`src/rtl/fifo_pkg.sv`:
```
// Shared types and constants for the async-FIFO read-side controller.
// FLUSH_WAIT exists only when FIFO_RD_FLUSH_EN is defined.
package fifo_pkg;

  localparam int unsigned SKID_DEPTH  = 2;
  localparam int unsigned FIFO_RD_LAT = 1;
  localparam int unsigned OCC_W       = $clog2(SKID_DEPTH + 1);

  typedef enum logic [1:0] {
    IDLE       = 2'd0,
`ifdef FIFO_RD_FLUSH_EN
    FLUSH_WAIT = 2'd2,
`endif
    ACTIVE     = 2'd1
  } rd_state_e;

endpackage

```
`src/rtl/fifo_rd_skid.sv`:
```
// Two-entry in-order skid buffer: d0 is always the head, d1 the word behind it.
module fifo_rd_skid
  import fifo_pkg::*;
#(
  parameter int unsigned WIDTH = 8
) (
  input  logic             clk,
  input  logic             rst_n,
  input  logic             push,
  input  logic             pop,
  input  logic             clear,
  input  logic [WIDTH-1:0] din,
  output logic [WIDTH-1:0] head,
  output logic [OCC_W-1:0] occ
);

  logic [WIDTH-1:0] d0;
  logic [WIDTH-1:0] d1;

  // Clear wins over push/pop; a simultaneous push+pop keeps occupancy and order.
  always_ff @(posedge clk or negedge rst_n) begin
    if (!rst_n) begin
      d0  <= '0;
      d1  <= '0;
      occ <= '0;
    end else if (clear) begin
      occ <= '0;
    end else begin
      case ({push, pop})
        2'b10: begin
          if (occ == '0) d0 <= din;
          else           d1 <= din;
          occ <= occ + OCC_W'(1);
        end
        2'b01: begin
          d0  <= d1;
          occ <= occ - OCC_W'(1);
        end
        2'b11: begin
          if (occ == OCC_W'(1)) begin
            d0 <= din;
          end else begin
            d0 <= d1;
            d1 <= din;
          end
        end
        default: ;
      endcase
    end
  end

  assign head = d0;

  a_no_overflow: assert property (@(posedge clk) disable iff (!rst_n)
    occ <= OCC_W'(SKID_DEPTH));

endmodule

```
`src/rtl/fifo_read_ctrl.sv`:
```
// Read-side FIFO drain controller presenting words on a valid/ready stream.
// Optional flush/discard path enabled by defining FIFO_RD_FLUSH_EN.
module fifo_read_ctrl
  import fifo_pkg::*;
#(
  parameter int unsigned WIDTH = 8,
  parameter int unsigned CNT_W = 16
) (
  input  logic             clk,
  input  logic             rst_n,
  input  logic             empty_flag,
  input  logic [WIDTH-1:0] data_out,
  output logic             r_en,
  output logic [WIDTH-1:0] m_data,
  output logic             m_valid,
  input  logic             m_ready,
  output logic [CNT_W-1:0] rd_count
`ifdef FIFO_RD_FLUSH_EN
  ,
  input  logic             flush,
  output logic             flush_done
`endif
);

  localparam int unsigned LVL_W = OCC_W + 1;

  rd_state_e              state;
  rd_state_e              state_nxt;
  logic [FIFO_RD_LAT-1:0] infl;
  logic [OCC_W-1:0]       occ;
  logic [LVL_W-1:0]       lvl;
  logic                   pop;
  logic                   push;
  logic                   clear;
  logic                   flushing;

  assign m_valid = (occ != '0);
  assign pop     = m_valid && m_ready;
  // Words held or already committed once this cycle's pop is accounted for.
  assign lvl     = LVL_W'(occ) + LVL_W'(infl) - LVL_W'(pop);

`ifdef FIFO_RD_FLUSH_EN
  logic flush_done_nxt;

  assign flushing = (state == FLUSH_WAIT);
  assign clear    = flush && !flushing;
`else
  assign flushing = 1'b0;
  assign clear    = 1'b0;
`endif

  // Arriving words are discarded while draining for a flush.
  assign push = infl[FIFO_RD_LAT-1] && !flushing;

  fifo_rd_skid #(
    .WIDTH(WIDTH)
  ) u_skid (
    .clk   (clk),
    .rst_n (rst_n),
    .push  (push),
    .pop   (pop),
    .clear (clear),
    .din   (data_out),
    .head  (m_data),
    .occ   (occ)
  );

  // Next-state and read-issue logic.
  always_comb begin
    state_nxt = state;
    r_en      = !empty_flag && (lvl < LVL_W'(SKID_DEPTH));
`ifdef FIFO_RD_FLUSH_EN
    flush_done_nxt = 1'b0;
`endif
    case (state)
      IDLE: begin
        if (r_en) state_nxt = ACTIVE;
      end
      ACTIVE: begin
        if ((occ == '0) && (infl == '0) && !r_en) state_nxt = IDLE;
      end
`ifdef FIFO_RD_FLUSH_EN
      FLUSH_WAIT: begin
        r_en = !empty_flag;
        if (empty_flag && (infl == '0)) begin
          state_nxt      = IDLE;
          flush_done_nxt = 1'b1;
        end
      end
`endif
      default: state_nxt = IDLE;
    endcase
`ifdef FIFO_RD_FLUSH_EN
    if (clear) state_nxt = FLUSH_WAIT;
`endif
  end

  always_ff @(posedge clk or negedge rst_n) begin
    if (!rst_n) begin
      state    <= IDLE;
      infl     <= '0;
      rd_count <= '0;
    end else begin
      state <= state_nxt;
      infl  <= FIFO_RD_LAT'(r_en);
      if (pop) rd_count <= rd_count + CNT_W'(1);
    end
  end

`ifdef FIFO_RD_FLUSH_EN
  always_ff @(posedge clk or negedge rst_n) begin
    if (!rst_n) flush_done <= 1'b0;
    else        flush_done <= flush_done_nxt;
  end
`endif

endmodule

```
`config.mk`:
```
export PLATFORM = asap7
export DESIGN_NAME = fifo_read_ctrl
export DESIGN_NICKNAME = d
export VERILOG_FILES = /design/src/rtl/fifo_pkg.sv /design/src/rtl/fifo_rd_skid.sv /design/src/rtl/fifo_read_ctrl.sv
export SDC_FILE = /design/constraint.sdc
export NUM_CORES = 1
export LEC_CHECK = 0
export ABC_AREA = 0
export BUFFER_PORTS_ARGS = -buffer_cell BUFx2_ASAP7_75t_R
export CAP_MARGIN = 20
export CORE_ASPECT_RATIO = 1.4
export CORE_MARGIN = 1
export CORE_UTILIZATION = 39
export CORNER = TC
export DETAILED_ROUTE_END_ITERATION = 8
export PLACE_DENSITY_LB_ADDON = 0.3
export SLEW_MARGIN = 20
export SYNTH_ARGS = -nofsm -noshare
export SYNTH_HDL_FRONTEND = slang
export SYNTH_SLANG_ARGS = --single-unit
```
`constraint.sdc`:
```
# times in ps, capacitances in fF
create_clock -name clk -period 705 [get_ports clk]
set_input_delay 141 -clock clk [delete_from_list [all_inputs] [get_ports clk]]
set_output_delay 141 -clock clk [all_outputs]
set_load 3 [all_outputs]
```
==> After elaboration in Yosys (flattened, before gate mapping) <==
Index checks and enable logic that the tools add are counted.
{ "totals": {"regBits": 35, "word_cells": 35, "output_inout_bits": 26, "inputBits": 12} }
{ "classes": {"n_lt_le_gt_ge": 1, "reduce_logical": 10, "mux": 7, "n_eq_ne": 7, "n_addsub": 5} }
{ "op_table": {"columns": ["op", "n"], "rows": [
  ["$mux 8", 4],
  ["$pmux 8 s3", 1],
  ["$add 16x1->16 const B", 1],
  ["$pmux 8 s2", 1],
  ["$ne 2x2->1 const B", 3],
  ["$reduce_bool 2->1", 3],
  ["$eq 2x1->1 const B", 2],
  ["$eq 2x2->1 const B", 2],
  ["$pmux 2 s2", 1],
  ["$add 2x1->3", 1],
  ["$lt 3x2->1 const B", 1],
  ["$reduce_and 3->1", 1],
  ["$reduce_bool 3->1", 1],
  ["$sub 3x1->3", 1],
  ["$add 2x1->2 const B", 1],
  ["$logic_and 1x1->1", 2],
  ["$logic_not 2->1", 1],
  ["$reduce_and 2->1", 1],
  ["$sub 2x1->2 const B", 1],
  ["$logic_not 1->1", 1]
]} }

==> Logic depth before layout (Yosys ltp) <==
Gate-level depths: netlist of run 1.
{ "depth": {"depth_word": 5, "mapped_depth": 7} }

==> Hierarchy <==
Synthesis of run 1 repeated with hierarchy kept, for this count alone.
{ "unflattened": {"cells_unflattened": 168, "hier_area_um2": 25.807} }
{ "modules_own_cells": {"columns": ["mod", "cells_each", "instances", "area_each_um2"], "rows": [
  ["fifo_rd_skid", 88, 1, 13.516],
  ["fifo_read_ctrl", 80, 1, 12.291]
]} }

==> Least setup slack after synthesis of run 1 <==
Ideal clock, no wire load.
{ "synth_timing": {"path_type": "input to output", "from": "input m_ready", "to": "output r_en", "t_arrival_ps": 200.2, "setup_slack_ps": 363.8, "required_ps": 564.0, "path_stages": 3, "path_cell_list": "OA21x2 > AOI21x1 > NOR2x1"} }
{ "synth_between": {"elab_chain_len": 4} }
{ "synth_lines": {"columns": ["item", "line", "rtl"], "rows": [
  ["start, declared", "fifo_read_ctrl.sv:16", "input logic m_ready,"],
  ["$logic_and 1x1->1", "fifo_read_ctrl.sv:38", "assign pop = m_valid && m_ready;"],
  ["$sub 3x1->3", "fifo_read_ctrl.sv:40", "assign lvl = LVL_W'(occ) + LVL_W'(infl) - LVL_W'(pop);"],
  ["$lt 3x2->1", "fifo_read_ctrl.sv:71", "r_en = !empty_flag && (lvl < LVL_W'(SKID_DEPTH));"],
  ["$logic_and 1x1->1", "fifo_read_ctrl.sv:71", null],
  ["end, declared", "fifo_read_ctrl.sv:13", "output logic r_en,"]
]} }
No other way between the ends.

==> Worst setup path after layout of run 1 <==
Ends and elaborated chain as after synthesis.

==> results of run 1 <==
path summary, 6_finish.rpt:
check                      cells past startpoint                        from  slack (ps)                    endpoint
max                                            5                     m_ready         298                        r_en
min                                            1  u_skid.head[2]$_DFFE_PN0P_          55  u_skid.head[2]$_DFFE_PN0P_
max reg2reg                                    4   u_skid.occ[0]$_DFFE_PN0P_         421    rd_count[14]$_DFFE_PN0P_
min reg2reg                                    1  u_skid.head[2]$_DFFE_PN0P_          55  u_skid.head[2]$_DFFE_PN0P_
max in group asynchronous                      1                       rst_n         559  u_skid.head[6]$_DFFE_PN0P_
min in group asynchronous                      1                       rst_n         114   u_skid.occ[0]$_DFFE_PN0P_
metal layers:
metal | global-route usage (%) | up-vias | wire length, um
M1 | - | 662 | -
M2 | 12.1 | 969 | 177
M3 | 12.0 | 73 | 232
M4 | 2.46 | 22 | 36
M5 | 2.12 | 0 | 17
M6 | 0 | 0 | 0
M7 | 0 | - | 0
cell type report:
class / instances / area [sq um] / share of cell area, %
clock buffer: 8 / 0.787 / 2.43
inverter: 35 / 1.55 / 4.76
multi-input combinational: 93 / 10.6 / 32.6
sequential: 35 / 13.3 / 40.9
tap: 70 / 2.04 / 6.29
tie: 35 / 1.53 / 4.72
timing repair buffer: 37 / 2.70 / 8.31
critical path: cells and delay by family:
| family | cells | cell delay (ps) |
|---|---|---|
| AO/OA/AOI/OAI | 2 | 50 |
| AND/OR/NAND/NOR | 1 | 16 |
| buffers and inverters | 2 | 57 |
power by group:
part / switching (mW) / total (mW) / internal (mW) / leakage, nW
sequential: 0.0208 / 0.113 / 0.0924 / 6.39
clock: 0.0195 / 0.0375 / 0.0180 / 0.887
combinational: 0.0671 / 0.132 / 0.0651 / 11.4
total: 0.107 / 0.283 / 0.176 / 18.6
cells in the mapped netlist (3+ instances only):
master	number
AND2x2	3
AO32x1	8
AOI21x1	3
BUFx2	4
BUFx3	3
DFFASRHQNx1	35
INVx1	34
NAND2x1	11
NOR2x1	5
OA21x2	17
OA22x2	7
OR3x1	10
OR4x1	4
XNOR2x1	3
XNOR2x2	12
cell usage in the layout, fill, tap and decap left out:
| cell | n |
|---|---|
| BUFx2 | 43 |
| DFFASRHQNx1 | 35 |
| TIEHIx1 | 35 |
| INVx1 | 34 |
| OA21x2 | 17 |
| XNOR2x2 | 12 |
| NAND2x1 | 11 |
| OR3x1 | 10 |
| AO32x1 | 8 |
| OA22x2 | 7 |
| NOR2x1 | 5 |
| OR4x1 | 4 |
| AOI21x1 | 3 |
| AND2x2 | 3 |
| XNOR2x1 | 3 |
| AO21x1 | 2 |
| OR5x1 | 2 |
| OAI21x1 | 2 |
| BUFx8 | 2 |
| AND2x4 | 1 |
| INVx2 | 1 |
| OR2x2 | 1 |
| OAI22x1 | 1 |
| OR4x2 | 1 |
through the flow:
stage | cells | instance area, sq um | hold slack (ps) | util (%)
2_1_floorplan | 205 | 27.5 | 55.1 | -
3_3_place_gp | 305 | 31.7 | 57.4 | 48.8
3_5_place_dp | 305 | 31.7 | 58.0 | 48.8
4_1_cts | 313 | 32.4 | 56.3 | 50.1
5_1_grt | 313 | 32.4 | 58.8 | 50.1
6_report | 313 | 32.4 | 55.5 | 50.1
flip-flops by register name, summed over array words and instances (netlist names):
signal and count:
u_skid.occ 2, infl 1, u_skid.d1 8, rd_count 16
u_skid.head 8
kinds of logic after synthesis:
logic type / count (synthesis) / synth area share (%)
buffers and inverters: 42 / 8.08
AO/OA/AOI/OAI: 40 / 17.7
AND/OR/NAND/NOR: 38 / 13.6
flip-flops: 35 / 51.1
XOR/XNOR: 15 / 9.43
other: 1 / 0.168
==> summary.md, run 1 <==
| Metric | Value |
|---|---|
| Status | `finished, final reports clean` |
| Synth top area share | `51.1%` |
| RSZ-0062 raised after global routing | `no` |
| Layout area overhead | `24.9%` |
| Placer Congestion | `~0.55` |
| H-tree lvl count | `2` |
| Slowest cell on the critical path | `OA21x2` |
| Critical Path, Cell by Cell | `BUFx2, OA21x2, AOI21x1, NOR2x1, BUFx2` |
| CTS tree | `built` |
| Clock buffer depth | `2` |
| Post-DR wirelength/cell | `1.48 um` |
| Die area | `approximately 100 sq um` |
| Period utilization | `between 50% and 60%` |
| Worst-Margin Slew | `159 ps` |
| GRT Residual Overflow | `0` |
| Max Freq | `~2500 MHz` |
| Final setup vio count | `0` |
| Post-synthesis async set-or-reset flop share | `between 90% and 100%` |
| Total wire length | `464 um` |
| Primary FF master, synth | `DFFASRHQNx1` |
| # rows | `35` |
| Max VDD drop | `between 1.5 and 2 mV` |
| Worst setup margin | `298 ps` |
| Final slew viol count | `0` |
| Worst hold path class | `flop to flop` |
| CP max FO | `15` |
| Hpwl dp | `333 um` |
| Final Power | `283 uW` |
| Sequential share of the synthesized area | `51.1%` |
| CP peak stage delay | `34 ps` |
| Place WS | `slightly below 300 ps` |
| Crit-path most repeated cell | `BUFx2` |
| Vias | `~1700` |
| Core footprint | `64.8 sq um` |
| CTS Sinks | `35` |
| Post-route ant nets | `0` |
| I/O pins | `38` |
| Resized cells post-CTS | `0` |
| Yosys warns | `1` |
| Via/cell ratio | `5.51` |
| Reg clk slew, reported paths | `approximately 32 ps` |
| Clk root buf | `BUFx2` |
| Synth Register Bits | `35` |
| Largest net degree at the start of global routing | `36` |
| Max-cap violations | `0` |
| Unique masters post-synth | `24` |
| Clock latency on the worst-skew pair | `52 ps` |
| Diode count | `0` |
| First-pass GRT wire length | `about 770 um` |
| DRT Pass-1 Iters | `4` |
| Nets | `254` |
| Initial Util | `40.1%` |
| Post-synth top area cell | `DFFASRHQNx1` |
| WS Path Type | `input pin to primary output` |
| Tmin final | `407 ps` |
| Fill cell count | `370` |
| Clock buffer count from CTS | `5` |
| Number of global-route vias before repair | `~1700` |
| Clock skew | `4.41 ps` |
| Die height | `approximately 12 um` |
| # hold bufs at CTS | `0` |
| Post-CTS Setup Repair Bufs | `0` |
| PwrDens | `8720 nW/um^2` |
| Syn Inst Count | `171` |
| Mapped cell area | `26.0 sq um` |
| Syn_area_per_cell | `0.152 sq um` |
| Area contributors post-synth | `DFFASRHQNx1 51%, XNOR2x2 7.4%, OA21x2 6.7%` |
| Die width | `between 8 and 9 um` |
| Leak | `18.6 nW` |
| IO buf count | `37` |
| Fraction of layout cells with a size suffix above 1 | `36.2%` |
| Slew headroom | `between 50% and 60%` |
| Req. time, crit path | `564 ps` |
| Aggregate global-route resource usage | `5.86%` |
| 1st-iter DRT viols | `34` |
| Fin Setup TNS | `0 ps` |
| Drc violations | `0` |
| Worst Setup End Kind | `primary output` |
| CP Data Arrival Time | `266 ps` |
| Final hold vios | `0` |
| CP startpoint kind | `input pin` |
Power figures use the tool's default switching activity.
==> run 2: changes to the inputs <==
==> constraint.sdc (replaced) <==
# times in ps, capacitances in fF
create_clock -name clk -period 363 [get_ports clk]
set_input_delay 72.6 -clock clk [delete_from_list [all_inputs] [get_ports clk]]
set_output_delay 72.6 -clock clk [all_outputs]
set_load 3 [all_outputs]
==> run 2 against run 1 <==
Power rose by 95%. Flip-flop and latch count unchanged. Final cell count grew 0.32%. Clock power grew 100%. Critical path depth is 1 lower. Utilization grew 0.18 points. First-iteration DRC count increased by 74%. Die area did not move. Critical path type is now flop to primary output. Critical endpoint unchanged. Largest power group unchanged.
==> summary.md, run 2 (synthesis results as in run 1) <==
| Metric | Value |
|---|---|
| Vias | `1711 (-0.87%)` |
| Total net switching power | `209 uW (+95%)` |
| # rows | `35 (unchanged)` |
| Register with the most flip-flops | `rd_count` |
| PwrDens | `16900 nW/um^2 (+94%)` |
| RSZ-0062 raised after global routing | `no` |
| Die width | `8.90 um (unchanged)` |
| CP startpoint kind | `flop` |
| Commonest non-fill, non-tap cell in the layout | `BUFx2` |
| GRT Residual Overflow | `0 (unchanged)` |
| Fin Setup TNS | `0 ps (unchanged)` |
| Core footprint | `64.8 sq um (unchanged)` |
| Worst-Margin Slew | `156 ps (-2.89 ps)` |
| Fill cell count | `366 (-1.1%)` |
| Initial Util | `40.1% (unchanged)` |
| Dpl cells | `306 (+0.33%)` |
| H-tree lvl count | `2 (unchanged)` |
| Resized cells post-CTS | `0 (unchanged)` |
| Slew headroom | `51.2% (+0.90 points)` |
| Sequential Power Share | `39.9% (about the same)` |
| Period utilization | `85.3%` |
| Post-route ant nets | `0 (unchanged)` |
| Max VDD drop | `3.40 mV (+120%)` |
| First-pass GRT wire length | `744 um (-3.8%)` |
| Largest net degree at the start of global routing | `36 (unchanged)` |
| # hold bufs at CTS | `0 (unchanged)` |
| Clock buffer depth | `2 (unchanged)` |
| Clock skew | `4.84 ps (+0.431 ps)` |
| Hpwl dp | `329 um (-1.3%)` |
| CTS Sinks | `35 (unchanged)` |
| Status | `finished, final reports clean` |
| Layout area overhead | `25.3%` |
| Leak | `18.8 nW (+0.96%)` |
| Clock group share of total power | `13.7% (+0.4 points)` |
| Req. time, crit path | `290 ps (-274 ps)` |
| Worst flop-to-flop path startpoint | `u_skid.occ[0]$_DFFE_PN0P_` |
| HP Start | `empty_flag` |
| Worst Setup End Kind | `primary output` |
| Comb power frac | `46.4% (-0.3 points)` |
| Post-DP Area | `31.7 sq um (+0.28%)` |
| Tmin final | `310 ps` |
| WS Path Type | `flop to primary output` |
| IO buf count | `37 (unchanged)` |
| Post-Layout Cell Count | `314 (+0.32%)` |
| CP startpoint | `u_skid.occ[1]$_DFFE_PN0P_` |
| Final slew viol count | `0 (unchanged)` |
| 1st-iter DRT viols | `59 (+74%)` |
| CTS tree | `built` |
| Max-cap violations | `0 (unchanged)` |
| Clock latency on the worst-skew pair | `52 ps (about the same)` |
| Reg clk slew, reported paths | `32 ps (about the same)` |
| I/O pins | `38 (unchanged)` |
| Final instance area | `32.6 sq um (+0.36%)` |
| Int Pwr | `342 uW (+95%)` |
| Worst hold path class | `input pin to flop` |
| Most frequent cells in the layout | `42 x BUFx2, 35 x DFFASRHQNx1, 35 x TIEHIx1` |
| Hold path cells | `2 (+1)` |
| Die area | `104 sq um (unchanged)` |
| Post-DR wirelength/cell | `1.41 um (-4.8%)` |
| CP max FO | `8 (-7)` |
| DRT Pass-1 Iters | `3 (-1)` |
| Fraction of layout cells with a size suffix above 1 | `36.5% (+0.26 points)` |
| Aggregate global-route resource usage | `5.65% (-0.21 points)` |
| Max Freq | `3230 MHz` |
| Number of global-route vias before repair | `1657 (-1.3%)` |
| Drc violations | `0 (unchanged)` |
| Max FFs per register | `16 (unchanged)` |
| Nets | `255 (+0.39%)` |
| Clock buffer count from CTS | `5 (unchanged)` |
| Total wire length | `443 um (-4.5%)` |
| Diode count | `0 (unchanged)` |
| Switching share of power | `38.0% (about the same)` |
| CP Data Arrival Time | `237 ps (-29 ps)` |
| Die height | `11.7 um (unchanged)` |
| Reg2Reg Depth | `4 (unchanged)` |
| Placer Congestion | `0.535 (-2.2%)` |
| Clk root buf | `BUFx2` |
| Final hold vios | `0 (unchanged)` |
| Post-CTS Setup Repair Bufs | `0 (unchanged)` |
| Final setup vio count | `0 (unchanged)` |
| Via/cell ratio | `5.45 (-1.2%)` |
[run 2: cell types whose count changed in the layout (fill, tap and decap cells not counted)]
| cell | change |
|---|---|
| BUFx10 | +1 |
| BUFx2 | -1 |
| BUFx3 | +1 |
| BUFx8 | -1 |
| INVx3 | +1 |
[run 2: metrics by stage]
stage / power, mW / util, % / setup slack, ps / hold WS (ps)
after floorplan: 0.428 / - / 101 / 51.4
after global placement: 0.481 / 49.0 / 77.7 / 57.5
after detailed placement: 0.483 / 49.0 / 73.7 / 58.8
after CTS: 0.556 / 50.2 / 51.7 / 26.1
after global routing: 0.574 / 50.2 / 42.0 / 22.8
final: 0.551 / 50.2 / 53.5 / 27.4
[run 2: cell type report]
cell class,instances,area (sq um),share of cell area (%)
clock buffers,7,0.744,2.28
clock inverters,1,0.0729,0.224
inverters,35,1.55,4.75
multi-input cells,93,10.6,32.5
flip-flops and latches,35,13.3,40.8
well taps,70,2.04,6.27
tie cells,35,1.53,4.70
repair buffers,38,2.78,8.55
[run 2: critical path: stages, from the launching register on]
cell and delay (ps):
DFFASRHQNx1 92, AO21x1 34, AOI21x1 16, NOR2x1 16, BUFx2 26
[run 2: path summary, 6_finish.rpt]
path,end,slack (ps)
min,infl$_DFF_PN0_,27
max reg2reg,rd_count[14]$_DFFE_PN0P_,78
min in group asynchronous,rd_count[10]$_DFFE_PN0P_,42
max in group asynchronous,u_skid.d1[5]$_DFFE_PN0P_,285
max,r_en,53
min reg2reg,u_skid.head[2]$_DFFE_PN0P_,57
[run 2: routing by layer]
metal	routed length (um)	GRT usage [%]	vias to the layer above
M2	163	11.7	948
M4	39	2.62	18
M1	-	-	663
M5	14	1.67	0
M3	226	11.6	82
M6	0	0	0
M7	0	0	-
[run 2: power by group through the flow]
stage                     clock network, mW  logic, mW  registers (mW)
after global routing                 0.0804      0.270           0.223
after detailed placement                  0      0.259           0.224
after global placement                    0      0.257           0.224
final                                0.0754      0.256           0.220
after floorplan                           0      0.215           0.213
after CTS                            0.0763      0.259           0.220
